The PDK used here is ASAP7 with modified .lib files: the timing, capacitance and power values were changed, while the .lef, .gds and wire RC files are unchanged. All results below are for the modified .lib, and differ from what the original PDK gives.

--- config.mk ---
export PLATFORM = asap7
export DESIGN_NAME = regfile_mp
export DESIGN_NICKNAME = d
export VERILOG_FILES = /design/src/rtl/regfile_mp.sv
export SDC_FILE = /design/constraint.sdc
export NUM_CORES = 2
export LEC_CHECK = 0
export BUFFER_PORTS_ARGS = -buffer_cell BUFx3_ASAP7_75t_R
export CORE_MARGIN = 0.5
export CORE_UTILIZATION = 30
export CORNER = TC
export DETAILED_ROUTE_END_ITERATION = 8
export MAX_ROUTING_LAYER = M5
export PLACE_DENSITY = 0.47
export SYNTH_ARGS = -nofsm -noshare
export SYNTH_HDL_FRONTEND = slang
export SYNTH_SLANG_ARGS = --single-unit
export TC_NLDM_LIB_FILES = /design/modified/asap7sc7p5t_AO_RVT_TT_nldm_211120.lib /design/modified/asap7sc7p5t_INVBUF_RVT_TT_nldm_220122.lib /design/modified/asap7sc7p5t_OA_RVT_TT_nldm_211120.lib /design/modified/asap7sc7p5t_SIMPLE_RVT_TT_nldm_211120.lib /design/modified/asap7sc7p5t_SEQ_RVT_TT_nldm_220123.lib
--- constraint.sdc ---
# times in ps, capacitances in fF
create_clock -name clk -period 540 [get_ports clk]
set_clock_uncertainty 15 [all_clocks]
set_input_delay 108 -clock clk [delete_from_list [all_inputs] [get_ports clk]]
set_output_delay 108 -clock clk [all_outputs]
set_load 10 [all_outputs]
--- src/rtl/regfile_mp.sv ---
// Multi-port register file: NREAD async read ports, two write ports, a dedicated PC register
// and a clear sequencer. Define REGFILE_BYPASS_EN for write-first forwarding on reads.
module regfile_mp #(
    parameter int unsigned       WIDTH    = 32,
    parameter int unsigned       DEPTH    = 16,
    parameter int unsigned       NREAD    = 3,
    parameter logic [WIDTH-1:0]  PC_RESET = '0,
    localparam int unsigned      AW       = $clog2(DEPTH)
) (
    input  logic                   clk,
    input  logic                   rst,
    input  logic [NREAD*AW-1:0]    rA,
    output logic [NREAD*WIDTH-1:0] rD,
    input  logic                   wEnA,
    input  logic [AW-1:0]          wAA,
    input  logic [WIDTH-1:0]       wDA,
    input  logic                   wEnB,
    input  logic [AW-1:0]          wAB,
    input  logic [WIDTH-1:0]       wDB,
    input  logic                   wEnPc,
    input  logic [WIDTH-1:0]       wDPc,
    output logic [WIDTH-1:0]       rDPc,
    input  logic                   clr_req,
    output logic                   busy
);

    localparam logic [AW-1:0] PcAddr = AW'(DEPTH - 1);
    localparam logic [AW-1:0] LastGp = AW'(DEPTH - 2);

    typedef enum logic {StIdle, StClear} state_e;

    state_e            state_q, state_d;
    logic [AW-1:0]     cnt_q, cnt_d;
    logic [WIDTH-1:0]  pc_q, pc_d, pc_rd;
    logic [WIDTH-1:0]  mem_q [DEPTH-1];
    logic              wr_a, wr_b;
    logic [AW-1:0]     rd_addr [NREAD];
    logic [WIDTH-1:0]  rd_val [NREAD];

    always_comb begin
        state_d = state_q;
        cnt_d   = cnt_q;
        unique case (state_q)
            StIdle: begin
                if (clr_req) begin
                    state_d = StClear;
                    cnt_d   = '0;
                end
            end
            StClear: begin
                cnt_d = cnt_q + 1'b1;
                if (cnt_q == LastGp) begin
                    state_d = StIdle;
                end
            end
            default: state_d = StIdle;
        endcase
    end

    always_ff @(posedge clk or posedge rst) begin
        if (rst) begin
            state_q <= StClear;
            cnt_q   <= '0;
            pc_q    <= PC_RESET;
        end else begin
            state_q <= state_d;
            cnt_q   <= cnt_d;
            pc_q    <= pc_d;
        end
    end

    assign busy = (state_q == StClear);
    assign wr_a = wEnA && !busy;
    assign wr_b = wEnB && !busy;

    // PC write priority: dedicated port, then B, then A.
    always_comb begin
        pc_d = pc_q;
        if (wr_a && wAA == PcAddr) pc_d = wDA;
        if (wr_b && wAB == PcAddr) pc_d = wDB;
        if (wEnPc)                 pc_d = wDPc;
    end

    // B is assigned last so it wins a same-address conflict with A.
    always_ff @(posedge clk) begin
        if (busy) begin
            mem_q[cnt_q] <= '0;
        end else begin
            if (wr_a && wAA != PcAddr) mem_q[wAA] <= wDA;
            if (wr_b && wAB != PcAddr) mem_q[wAB] <= wDB;
        end
    end

`ifdef REGFILE_BYPASS_EN
    assign pc_rd = rst ? PC_RESET : pc_d;
`else
    assign pc_rd = pc_q;
`endif

    always_comb begin
        rD = '0;
        for (int i = 0; i < int'(NREAD); i++) begin
            rd_addr[i] = rA[i*AW +: AW];
            rd_val[i]  = '0;
            if (!busy) begin
                if (rd_addr[i] == PcAddr) begin
                    rd_val[i] = pc_rd;
                end else begin
                    rd_val[i] = mem_q[rd_addr[i]];
`ifdef REGFILE_BYPASS_EN
                    if (wr_a && wAA == rd_addr[i]) rd_val[i] = wDA;
                    if (wr_b && wAB == rd_addr[i]) rd_val[i] = wDB;
`endif
                end
            end
            rD[i*WIDTH +: WIDTH] = rd_val[i];
        end
    end

    assign rDPc = pc_rd;

endmodule

--- asap7_excerpts/config.mk ---
# From asap7/config.mk (excerpt)
# The design's config.mk overrides what is set with ?=.
export DONT_USE_CELLS          = *x1p*_ASAP7* *xp*_ASAP7*
export DONT_USE_CELLS          += SDF* ICG*
export IO_PLACER_H             ?= M4
export IO_PLACER_V             ?= M5
export MIN_ROUTING_LAYER       ?= M2
export MIN_CLK_ROUTING_LAYER   ?= M4
export MAX_ROUTING_LAYER       ?= M7
--- asap7_excerpts/tech.lef ---
# From asap7/lef/asap7_tech_1x_201209.lef (excerpt)
LAYER M2
  TYPE ROUTING ;
  DIRECTION HORIZONTAL ;
  WIDTH 0.018 ;
  PITCH 0.045 0.036 ;
END M2
LAYER M3
  TYPE ROUTING ;
  DIRECTION VERTICAL ;
  PITCH 0.036 ;
  WIDTH 0.018 ;
END M3
LAYER M4
  TYPE ROUTING ;
  DIRECTION HORIZONTAL ;
  PITCH 0.048 ;
  WIDTH 0.024 ;
END M4
LAYER M5
  TYPE ROUTING ;
  DIRECTION VERTICAL ;
  PITCH 0.048 ;
  WIDTH 0.024 ;
END M5
LAYER M6
  TYPE ROUTING ;
  DIRECTION HORIZONTAL ;
  PITCH 0.064 ;
  WIDTH 0.032 ;
END M6
LAYER M7
  TYPE ROUTING ;
  DIRECTION VERTICAL ;
  PITCH 0.064 ;
  WIDTH 0.032 ;
  TYPE ROUTING ;
  DIRECTION VERTICAL ;
END M7
# From asap7/lef/asap7sc7p5t_28_R_1x_220121a.lef (excerpt)
SITE asap7sc7p5t
  CLASS CORE ;
  SIZE 0.054 BY 0.270 ;
END asap7sc7p5t
--- asap7_excerpts/setRC.tcl ---
# From asap7/setRC.tcl (excerpt)
# kohm/um and fF/um, for estimates until the routed wires are extracted.
set_layer_rc -layer M2 -resistance 4.62311E-02 -capacitance 1.84542E-01
set_layer_rc -layer M3 -resistance 3.63251E-02 -capacitance 1.53955E-01
set_layer_rc -layer M4 -resistance 2.03083E-02 -capacitance 1.89434E-01
set_layer_rc -layer M5 -resistance 1.93005E-02 -capacitance 1.71593E-01
set_layer_rc -layer M6 -resistance 1.18619E-02 -capacitance 1.76146E-01
set_layer_rc -layer M7 -resistance 1.25311E-02 -capacitance 1.47030E-01
set_wire_rc -signal -resistance 3.23151E-02 -capacitance 1.73323E-01
set_wire_rc -clock -resistance 5.13971E-02 -capacitance 1.44549E-01
--- asap7_excerpts/modified/cells.lib ---
/* Modified .lib (not the original ASAP7 values) */
/* An excerpt, not the whole library; the values are the modified ones that the flow read. Cells:
   for some kinds of gate, the type with the most total area after synthesis. It also covers part of
   the worst setup path after synthesis. Delay tables are given for some arcs of that path, cut to
   the rows and columns near its slews and loads. Of an arc's conditions, only those that set its
   delay on the path are kept. Further tables are examples, with their first few index points only.
   Units and nominal conditions, the same in each file, are given once. Other cells, attributes and
   tables are omitted. */
/* /design/modified/asap7sc7p5t_AO_RVT_TT_nldm_211120.lib (modified) */
library (asap7sc7p5t_AO_RVT_TT_nldm_211120) {
  delay_model : table_lookup;
  capacitive_load_unit (1,ff);
  leakage_power_unit : "1pW";
  time_unit : "1ps";
  voltage_unit : "1V";
  nom_voltage : 0.7;
  lu_table_template (delay_template_7x7_x1) {
    variable_1 : input_net_transition;
    variable_2 : total_output_net_capacitance;
  }
  cell (AO21x1_ASAP7_75t_R) {
    area : 0.08748;
    leakage_power () {
      value : 82.5064;
    }
    pin (Y) {
      direction : output;
      function : "(A1 * A2) + (B)";
      max_capacitance : 46.08;
      timing () {
        related_pin : "A1";
        timing_sense : positive_unate;
        timing_type : combinational;
        cell_rise (delay_template_7x7_x1) {
          index_1 ("10, 20, 40, 80");
          index_2 ("1.44, 2.88");
          values ( \
            "26.9851, 34.6005", \
            "29.5981, 37.229", \
            "33.7428, 41.504", \
            "39.5379, 47.4198" \
          );
        }
      }
      timing () {
        related_pin : "B";
        timing_sense : positive_unate;
        timing_type : combinational;
        when : "(!A1 * A2)";
        cell_rise (delay_template_7x7_x1) {
          index_1 ("20, 40");
          index_2 ("0.72, 1.44");
          values ( \
            "23.4734, 27.4105", \
            "28.7396, 32.7392" \
          );
        }
      }
    }
    pin (A1) {
      direction : input;
      capacitance : 0.511543;
    }
    pin (A2) {
      direction : input;
      capacitance : 0.524418;
    }
    pin (B) {
      direction : input;
      capacitance : 0.525078;
    }
  }
}
/* /design/modified/asap7sc7p5t_INVBUF_RVT_TT_nldm_220122.lib (modified) */
library (asap7sc7p5t_INVBUF_RVT_TT_nldm_211120) {
  lu_table_template (delay_template_7x7_x1) {
    variable_1 : input_net_transition;
    variable_2 : total_output_net_capacitance;
  }
  cell (BUFx2_ASAP7_75t_R) {
    area : 0.0729;
    leakage_power () {
      value : 55.9347;
    }
    pin (Y) {
      direction : output;
      function : "A";
      max_capacitance : 92.16;
      timing () {
        related_pin : "A";
        timing_sense : positive_unate;
        timing_type : combinational;
        cell_rise (delay_template_7x7_x1) {
          index_1 ("5, 10, 20, 40, 80");
          index_2 ("2.88, 5.76, 11.52, 23.04");
          values ( \
            "16.3958, 21.2332, 30.4943, 48.7783", \
            "17.7786, 22.7047, 31.9107, 50.1746", \
            "20.412, 25.2281, 34.4319, 52.7335", \
            "24.832, 29.6983, 38.9415, 57.1962", \
            "30.7904, 35.692, 44.9849, 63.2826" \
          );
        }
      }
    }
    pin (A) {
      direction : input;
      capacitance : 0.491537;
    }
  }
  cell (INVx1_ASAP7_75t_R) {
    area : 0.04374;
    leakage_power () {
      value : 31.2069;
    }
    pin (Y) {
      direction : output;
      function : "!A";
      max_capacitance : 46.08;
      timing () {
        related_pin : "A";
        timing_sense : negative_unate;
        timing_type : combinational;
        cell_rise (delay_template_7x7_x1) {
          index_1 ("5, 10");
          index_2 ("0.72, 1.44, 2.88");
          values ( \
            "7.94322, 11.3174, 17.9118", \
            "10.0043, 13.3583, 19.9098" \
          );
        }
      }
    }
    pin (A) {
      direction : input;
      capacitance : 0.663323;
    }
  }
}
/* /design/modified/asap7sc7p5t_OA_RVT_TT_nldm_211120.lib (modified) */
library (asap7sc7p5t_OA_RVT_TT_nldm_211120) {
  lu_table_template (delay_template_7x7_x1) {
    variable_1 : input_net_transition;
    variable_2 : total_output_net_capacitance;
  }
  power_lut_template (power_template_7x7_x1) {
    variable_1 : input_transition_time;
    variable_2 : total_output_net_capacitance;
  }
  cell (OA211x2_ASAP7_75t_R) {
    area : 0.11664;
    leakage_power () {
      value : 91.8987;
    }
    pin (Y) {
      direction : output;
      function : "(A1 * B * C) + (A2 * B * C)";
      max_capacitance : 92.16;
      timing () {
        related_pin : "A1";
        timing_sense : positive_unate;
        timing_type : combinational;
        cell_rise (delay_template_7x7_x1) {
          index_1 ("5, 10, 20");
          index_2 ("1.44, 2.88, 5.76");
          values ( \
            "18.2344, 21.1364, 25.9814", \
            "19.2111, 22.1166, 26.9559", \
            "21.3564, 24.2514, 29.0765" \
          );
        }
      }
      internal_power () {
        related_pin : "C";
        when : "(!A1 * A2 * B)";
        rise_power (power_template_7x7_x1) {
          index_1 ("5, 10, 20");
          index_2 ("1.44, 2.88, 5.76");
          values ( \
            "0.160557, 0.165831, 0.172569", \
            "0.158875, 0.164268, 0.171469", \
            "0.157678, 0.162657, 0.169425" \
          );
        }
      }
    }
    pin (A1) {
      direction : input;
      capacitance : 0.522258;
    }
    pin (A2) {
      direction : input;
      capacitance : 0.553092;
    }
    pin (B) {
      direction : input;
      capacitance : 0.421379;
    }
    pin (C) {
      direction : input;
      capacitance : 0.432766;
    }
  }
}
/* /design/modified/asap7sc7p5t_SIMPLE_RVT_TT_nldm_211120.lib (modified) */
library (asap7sc7p5t_SIMPLE_RVT_TT_nldm_211120) {
  lu_table_template (delay_template_7x7_x1) {
    variable_1 : input_net_transition;
    variable_2 : total_output_net_capacitance;
  }
  power_lut_template (power_template_7x7_x1) {
    variable_1 : input_transition_time;
    variable_2 : total_output_net_capacitance;
  }
  cell (AND3x1_ASAP7_75t_R) {
    area : 0.08748;
    leakage_power () {
      value : 66.5016;
    }
    pin (Y) {
      direction : output;
      function : "(A * B * C)";
      max_capacitance : 46.08;
    }
    pin (A) {
      direction : input;
      capacitance : 0.53078;
    }
    pin (B) {
      direction : input;
      capacitance : 0.497714;
    }
    pin (C) {
      direction : input;
      capacitance : 0.497061;
    }
  }
  cell (AND4x1_ASAP7_75t_R) {
    area : 0.10206;
    pin (Y) {
      direction : output;
      function : "(A * B * C * D)";
      max_capacitance : 46.08;
      timing () {
        related_pin : "D";
        timing_sense : positive_unate;
        timing_type : combinational;
        cell_rise (delay_template_7x7_x1) {
          index_1 ("10, 20");
          index_2 ("2.88, 5.76, 11.52");
          values ( \
            "46.6344, 60.3942, 86.2923", \
            "48.3671, 62.1183, 88.0373" \
          );
        }
      }
    }
    pin (A) {
      direction : input;
      capacitance : 0.535158;
    }
    pin (B) {
      direction : input;
      capacitance : 0.497269;
    }
    pin (C) {
      direction : input;
      capacitance : 0.494374;
    }
    pin (D) {
      direction : input;
      capacitance : 0.511001;
    }
  }
  cell (NAND2x1_ASAP7_75t_R) {
    area : 0.08748;
    leakage_power () {
      value : 40.1436;
    }
    pin (Y) {
      direction : output;
      function : "(!A) + (!B)";
      max_capacitance : 46.08;
      timing () {
        related_pin : "A";
        timing_sense : negative_unate;
        timing_type : combinational;
        cell_rise (delay_template_7x7_x1) {
          index_1 ("5, 10");
          index_2 ("0.72, 1.44");
          values ( \
            "10.2733, 13.2079", \
            "11.9716, 15.0025" \
          );
        }
      }
      internal_power () {
        related_pin : "B";
        rise_power (power_template_7x7_x1) {
          index_1 ("5, 10");
          index_2 ("0.72, 1.44");
          values ( \
            "0.153177, 0.15927", \
            "0.147151, 0.151925" \
          );
        }
      }
    }
    pin (A) {
      direction : input;
      capacitance : 0.871361;
    }
    pin (B) {
      direction : input;
      capacitance : 0.871491;
    }
  }
  cell (NOR2x1_ASAP7_75t_R) {
    area : 0.08748;
    leakage_power () {
      value : 32.0045;
    }
    pin (Y) {
      direction : output;
      function : "(!A * !B)";
      max_capacitance : 46.08;
      timing () {
        related_pin : "A";
        timing_sense : negative_unate;
        timing_type : combinational;
        cell_rise (delay_template_7x7_x1) {
          index_1 ("5, 10");
          index_2 ("0.72, 1.44, 2.88");
          values ( \
            "7.31197, 9.52236, 13.8769", \
            "8.49657, 10.7244, 15.1015" \
          );
        }
      }
    }
    pin (A) {
      direction : input;
      capacitance : 0.921251;
    }
    pin (B) {
      direction : input;
      capacitance : 0.935806;
    }
  }
  cell (OR3x1_ASAP7_75t_R) {
    area : 0.08748;
    leakage_power () {
      value : 69.1505;
    }
    pin (Y) {
      direction : output;
      function : "(A) + (B) + (C)";
      max_capacitance : 46.08;
      timing () {
        related_pin : "A";
        timing_sense : positive_unate;
        timing_type : combinational;
        cell_rise (delay_template_7x7_x1) {
          index_1 ("5, 10, 20");
          index_2 ("0.72, 1.44");
          values ( \
            "16.3648, 20.1289", \
            "18.4259, 22.1829", \
            "21.9621, 25.7283" \
          );
        }
      }
    }
    pin (A) {
      direction : input;
      capacitance : 0.455462;
    }
    pin (B) {
      direction : input;
      capacitance : 0.425858;
    }
    pin (C) {
      direction : input;
      capacitance : 0.426078;
    }
  }
  cell (TIEHIx1_ASAP7_75t_R) {
    area : 0.04374;
    leakage_power () {
      value : 0.36827;
    }
    pin (H) {
      direction : output;
      function : "1";
    }
  }
  cell (XNOR2x2_ASAP7_75t_R) {
    area : 0.16038;
    leakage_power () {
      value : 134.826;
    }
    pin (Y) {
      direction : output;
      function : "(A * B) + (!A * !B)";
      max_capacitance : 92.16;
      timing () {
        related_pin : "A";
        timing_sense : positive_unate;
        timing_type : combinational;
        when : "B";
        cell_rise (delay_template_7x7_x1) {
          index_1 ("5, 10");
          index_2 ("1.44, 2.88");
          values ( \
            "28.377, 33.166", \
            "29.8732, 34.6616" \
          );
        }
      }
    }
    pin (A) {
      direction : input;
      capacitance : 0.953202;
    }
    pin (B) {
      direction : input;
      capacitance : 0.921541;
    }
  }
}
/* /design/modified/asap7sc7p5t_SEQ_RVT_TT_nldm_220123.lib (modified) */
library (asap7sc7p5t_SEQ_RVT_TT_nldm_220123) {
  lu_table_template (delay_template_7x7) {
    variable_1 : input_net_transition;
    variable_2 : total_output_net_capacitance;
  }
  power_lut_template (passive_power_template_7x1) {
    variable_1 : input_transition_time;
  }
  cell (DFFHQNx1_ASAP7_75t_R) {
    area : 0.2916;
    leakage_power () {
      value : 94.1922;
    }
    pin (QN) {
      direction : output;
      function : "IQN";
      max_capacitance : 46.08;
      timing () {
        related_pin : "CLK";
        timing_sense : non_unate;
        timing_type : rising_edge;
        cell_rise (delay_template_7x7) {
          index_1 ("5, 10");
          index_2 ("0.72, 1.44");
          values ( \
            "47.3545, 52.2761", \
            "49.0974, 54.0246" \
          );
        }
      }
    }
    pin (CLK) {
      direction : input;
      capacitance : 0.50322;
      internal_power () {
        when : "(!D * !QN)";
        fall_power (passive_power_template_7x1) {
          index_1 ("5, 10");
          values ( \
            "0.711558, 0.707302" \
          );
        }
      }
    }
    pin (D) {
      direction : input;
      capacitance : 0.592351;
    }
    ff (IQN,IQNN) {
      clocked_on : "CLK";
      next_state : "!D";
    }
  }
}
(results with the modified .lib)
-- The excerpt's cells in the synthesized netlist
- instances and area (library cell ; number ; total area (sq um)):
    DFFHQNx1 ; 480 ; 139.968
    NAND2x1 ; 898 ; 78.557
    OA211x2 ; 577 ; 67.301
    AO21x1 ; 760 ; 66.485
    AND3x1 ; 578 ; 50.563
    BUFx2 ; 652 ; 47.531
    OR3x1 ; 393 ; 34.380
    INVx1 ; 427 ; 18.677
    NOR2x1 ; 103 ; 9.010
    AND4x1 ; 20 ; 2.041
    XNOR2x2 ; 1 ; 0.160
    TIEHIx1 ; 1 ; 0.044
    other types (29) ; 1165 ; 135.667
    total ; 6055 ; 650.385

-- Worst setup path after synthesis, arc by arc
OpenSTA, ideal clock, no wires.
- path kind: input -> output
- arrival at the input port: 108.0 ps
- arcs (library cell ; arc ; edge in and out ; input slew (ps) ; fanout ; load (fF) ; arc delay (ps) ; arrival at the output (ps)):
    BUFx2 ; A to Y ; rise to rise ; 0.0 ; 10 ; 5.64 ; 19.6 ; 127.6
    BUFx2 ; A to Y ; rise to rise ; 22.7 ; 10 ; 6.18 ; 26.5 ; 154.1
    BUFx2 ; A to Y ; rise to rise ; 24.7 ; 10 ; 7.13 ; 28.5 ; 182.5
    BUFx2 ; A to Y ; rise to rise ; 28.0 ; 10 ; 6.00 ; 27.4 ; 209.9
    AO21x1 ; A1 to Y ; rise to rise ; 24.1 ; 5 ; 2.54 ; 36.3 ; 246.2
    AO21x1 ; B to Y ; rise to rise ; 33.6 ; 1 ; 0.51 ; 25.9 ; 272.1
    AND4x1 ; D to Y ; rise to rise ; 11.7 ; 1 ; 10.00 ; 79.8 ; 351.9
- arrival time: 351.9 ps
- required time: 417.0 ps
- slack: 65.1 ps

(results with the modified .lib)
==> PnR_summary.wiki <==
{| class="wikitable"
! Metric !! Value
|-
| Number of nets in the layout || 6,116
|-
| Detailed router's first-iteration violation count || 1,856
|-
| Detailed-route via count || 64,712
|-
| Data arrival time of the critical path || 425 ps
|-
| Relative slew slack || 28.1%
|-
| Power share of the sequential group || 38.1%
|-
| Slowest cell delay on critical path || 78 ps
|-
| Fraction of the yosys area taken by sequential cells || 23.7%
|-
| Yosys reg bits || 517
|-
| Post-detailed-route count of antenna-violating nets || 0
|-
| Routed via count divided by cell count || 10.0
|-
| Number of buffers and inverters on the critical path || 3
|-
| PortBufs || 250
|-
| Clock power frac || 19.6%
|-
| Placement row count || between 150 and 200
|-
| Final cell utilization of the core || 31.9%
|-
| Syn avg cell area || 0.107 um^2
|-
| Wire length per cell after detailed routing || 4.84 um
|-
| Overflow after GRT || 0
|-
| Layout area overhead || 5.81%
|-
| Primary flip-flop cell chosen by synthesis mapping || DFFHQNx1_ASAP7_75t_R
|-
| Class of the most critical hold timing path || input pin to flip-flop
|-
| Top Ports || 251
|-
| P_int || approximately 4.4 mW
|-
| Tightest Pin Transition || 230 ps
|-
| Area of the multi-input gates || 426 um^2
|-
| Die Footprint || 2260 um^2
|-
| Leak pwr || approximately 370 nW
|-
| CTS Root Buffer Type || BUFx16f_ASAP7_75t_R
|-
| Failing checks || setup timing
|-
| Effective utilization at floorplan || 30.1%
|-
| Maximum fanout count along the critical path || 24
|-
| Cell Pwr Density || 10,200 nW/um^2
|-
| Async S/R FF share, synth || 7.16%
|-
| Number of global-route vias before repair || 50,284
|-
| Post-Synthesis Cells || 6,055
|-
| Proportion of power drawn by combinational gates || 42.2%
|-
| Layout filler cell count || 10,596
|-
| Register Area || roughly 150 um^2
|-
| CTS buffer count || 36
|-
| Final-report max-slew violation count || 0
|-
| # DRC || 0
|-
| Fraction of layout instances using a drive strength above 1 || between 30% and 40%
|-
| Top library cells by usage in the layout, fill and taps aside || NAND2x1_ASAP7_75t_R (898), AO21x1_ASAP7_75t_R (760), AND3x1_ASAP7_75t_R (578)
|-
| Setup crit end kind || output pin
|-
| Cell with the largest stage delay on the worst path || AO32x1_ASAP7_75t_R
|-
| Number of H-tree levels || 2
|-
| Wire length of the first global-routing pass || 40.4 mm
|-
| Chip Width || around 48 um
|-
| RSZ-0062 raised after global routing || false
|-
| Setup slack of the critical path after layout || -7.94 ps
|-
| Worst VDD drop || 3.42 mV
|-
| Die extent in y || roughly 48 um
|-
| Core Box Area || 2160 um^2
|-
| Commonest non-fill, non-tap cell in the layout || NAND2x1_ASAP7_75t_R
|-
| Final setup viols || 5
|-
| Number of maximum-capacitance violations || 0
|-
| Critical Path RT || approximately 420 ps
|-
| Switching power || around 2.6 mW
|-
| GR Util All Layers || 20.4%
|-
| Minimum period implied by the final worst setup slack || 548 ps
|-
| Synthesized area || 650 um^2
|-
| CTS tree || done
|-
| Count of different cell masters after synthesis || 41
|-
| Detailed-routing iteration count for the pre-antenna-repair pass || 5
|-
| Startpoint Class || input pin
|-
| Worst Path Class, Setup || input pin to output pin
|-
| Clk sink count || 517
|-
| Highest clock rate || 1.83 GHz
|-
| Count of inserted antenna diode cells || 0
|-
| Switching part of the total || 37.6%
|-
| Post-route clock period utilization || 101%
|-
| Clock latency on the worst-skew pair || 71 ps
|-
| Clock Path Buffers || 3
|-
| List of cells traversed by the critical path || BUFx5 > AND2x2 > AND2x2 > BUFx6f > AO32x1 > BUFx3
|-
| Total number of yosys warnings || 1
|-
| Most frequent cell on the critical path || AND2x2_ASAP7_75t_R
|-
| Number of hold violations in the final report || 0
|-
| Pin count of the biggest net entering global routing || 70
|-
| Category of cells accounting for the largest share of critical-path delay || simple AND/OR/NAND/NOR gates
|-
| Final weighted congestion of routability-driven global placement || around 0.74
|-
| Clk pin slew, worst setup/hold paths || 13 ps
|-
| Run status || finished with violations
|-
| Detailed-route wire length || roughly 31 mm
|-
| HPWL after detailed placement || 22.2 mm
|-
| Pre-CTS WS || 7.92 ps
|}
## registers in the layout, indices dropped and copies added (netlist names)
name   cells
busy       1
mem_q    480
cnt_q      4
rDPc      32
## cell usage after synthesis, drive strengths merged (3+ instances only)
master,instances,area [um^2]
OA21,358,36.5
OA211,577,67.3
OR4,48,4.90
OAI21,213,24.8
BUF,704,52.3
AND3,578,50.6
OA33,4,0.583
OR3,393,34.4
NOR2,104,9.16
AO22,8,1.14
AND4,20,2.04
AOI211,19,3.32
AO33,3,0.437
AOI22,6,0.875
AOI221,9,1.84
INV,430,18.9
OA22,3,0.437
AND2,223,19.5
AO221,40,5.83
AND5,4,0.467
OR2,16,1.40
AO32,69,8.05
OA31,6,1.31
DFFASRHQN,37,14.0
NAND2,899,78.7
AO21,780,68.5
DFFHQN,480,140
OR5,15,1.75
## stage by stage
step                      setup TNS, ps  cells  cell area (um^2)  power, mW  hold slack [ps]
after detailed placement              0   6379               667       5.56             50.0
final                             -17.1   6453               688       7.00             35.8
after global routing                  0   6453               688       7.11             32.1
after CTS                             0   6445               687       6.90             23.5
after global placement                0   6379               667       5.56             50.0
after floorplan                       0   6091               652       4.87             47.1
## final cells by class
cell class,instances,area share [%]
multi-input cells,4403,61.8
flip-flops and latches,517,22.4
repair buffers,569,8.17
inverters,430,2.77
clock buffers,49,2.46
well taps,431,1.83
clock inverters,17,0.333
tie cells,37,0.235
## metal layers
layer	GRT usage [%]	wire length, um
M2	37.4	11400
M3	31.6	14700
M4	5.12	4420
M5	2.09	708
M6	-	0
M7	-	0
## path summary, 6_finish.rpt
path                               startpoint            end  slack, ps  depth (start not counted)
worst max-delay path                    rA[1]         rD[10]         -8                          6
worst min-delay path                  clr_req           busy         36                          2
worst max register to register           busy  mem_q[11][25]         77                          9
worst min register to register  mem_q[12][30]  mem_q[12][30]         50                          2
max in group asynchronous                 rst       rDPc[15]        383                          3
min in group asynchronous                 rst       rDPc[31]         43                          2
## power groups by stage
stage / Clock, mW / Sequential [mW] / Combinational [mW]
6_report: 1.37 / 2.67 / 2.96
5_1_grt: 1.41 / 2.68 / 3.02
4_1_cts: 1.37 / 2.67 / 2.86
3_5_place_dp: 0 / 2.71 / 2.85
3_3_place_gp: 0 / 2.71 / 2.84
2_1_floorplan: 0 / 2.61 / 2.26
## kinds of logic (layout without fill, tap and decap cells)
group                     Yosys count  in the layout  share of synthesized area, %
xor gates and xnor gates            2              2                        0.0493
AOI/OAI and AO/OA                2099           2099                          34.1
buffers and inverters            1134           1065                          10.9
DFF                               517            517                          23.7
other                               1             37                       0.00673
and+or+nand+nor                  2302           2302                          31.2
## worst register-to-register path, stage delays in order (launching register included)
cell	delay, ps
DFFASRHQNx1_ASAP7_75t_R	63
BUFx10_ASAP7_75t_R	25
BUFx3_ASAP7_75t_R	24
INVx1_ASAP7_75t_R	45
BUFx3_ASAP7_75t_R	33
AO32x1_ASAP7_75t_R	52
OA21x2_ASAP7_75t_R	45
NOR2x1_ASAP7_75t_R	69
BUFx3_ASAP7_75t_R	53
OAI21x1_ASAP7_75t_R	22
## timing repair
item	4_1_cts	5_1_grt
setup endpoints to repair	0	40
setup buffers	0	6
resized for setup	0	11
hold buffers	0	0
Note: power is estimated with default switching activity, not from simulation.
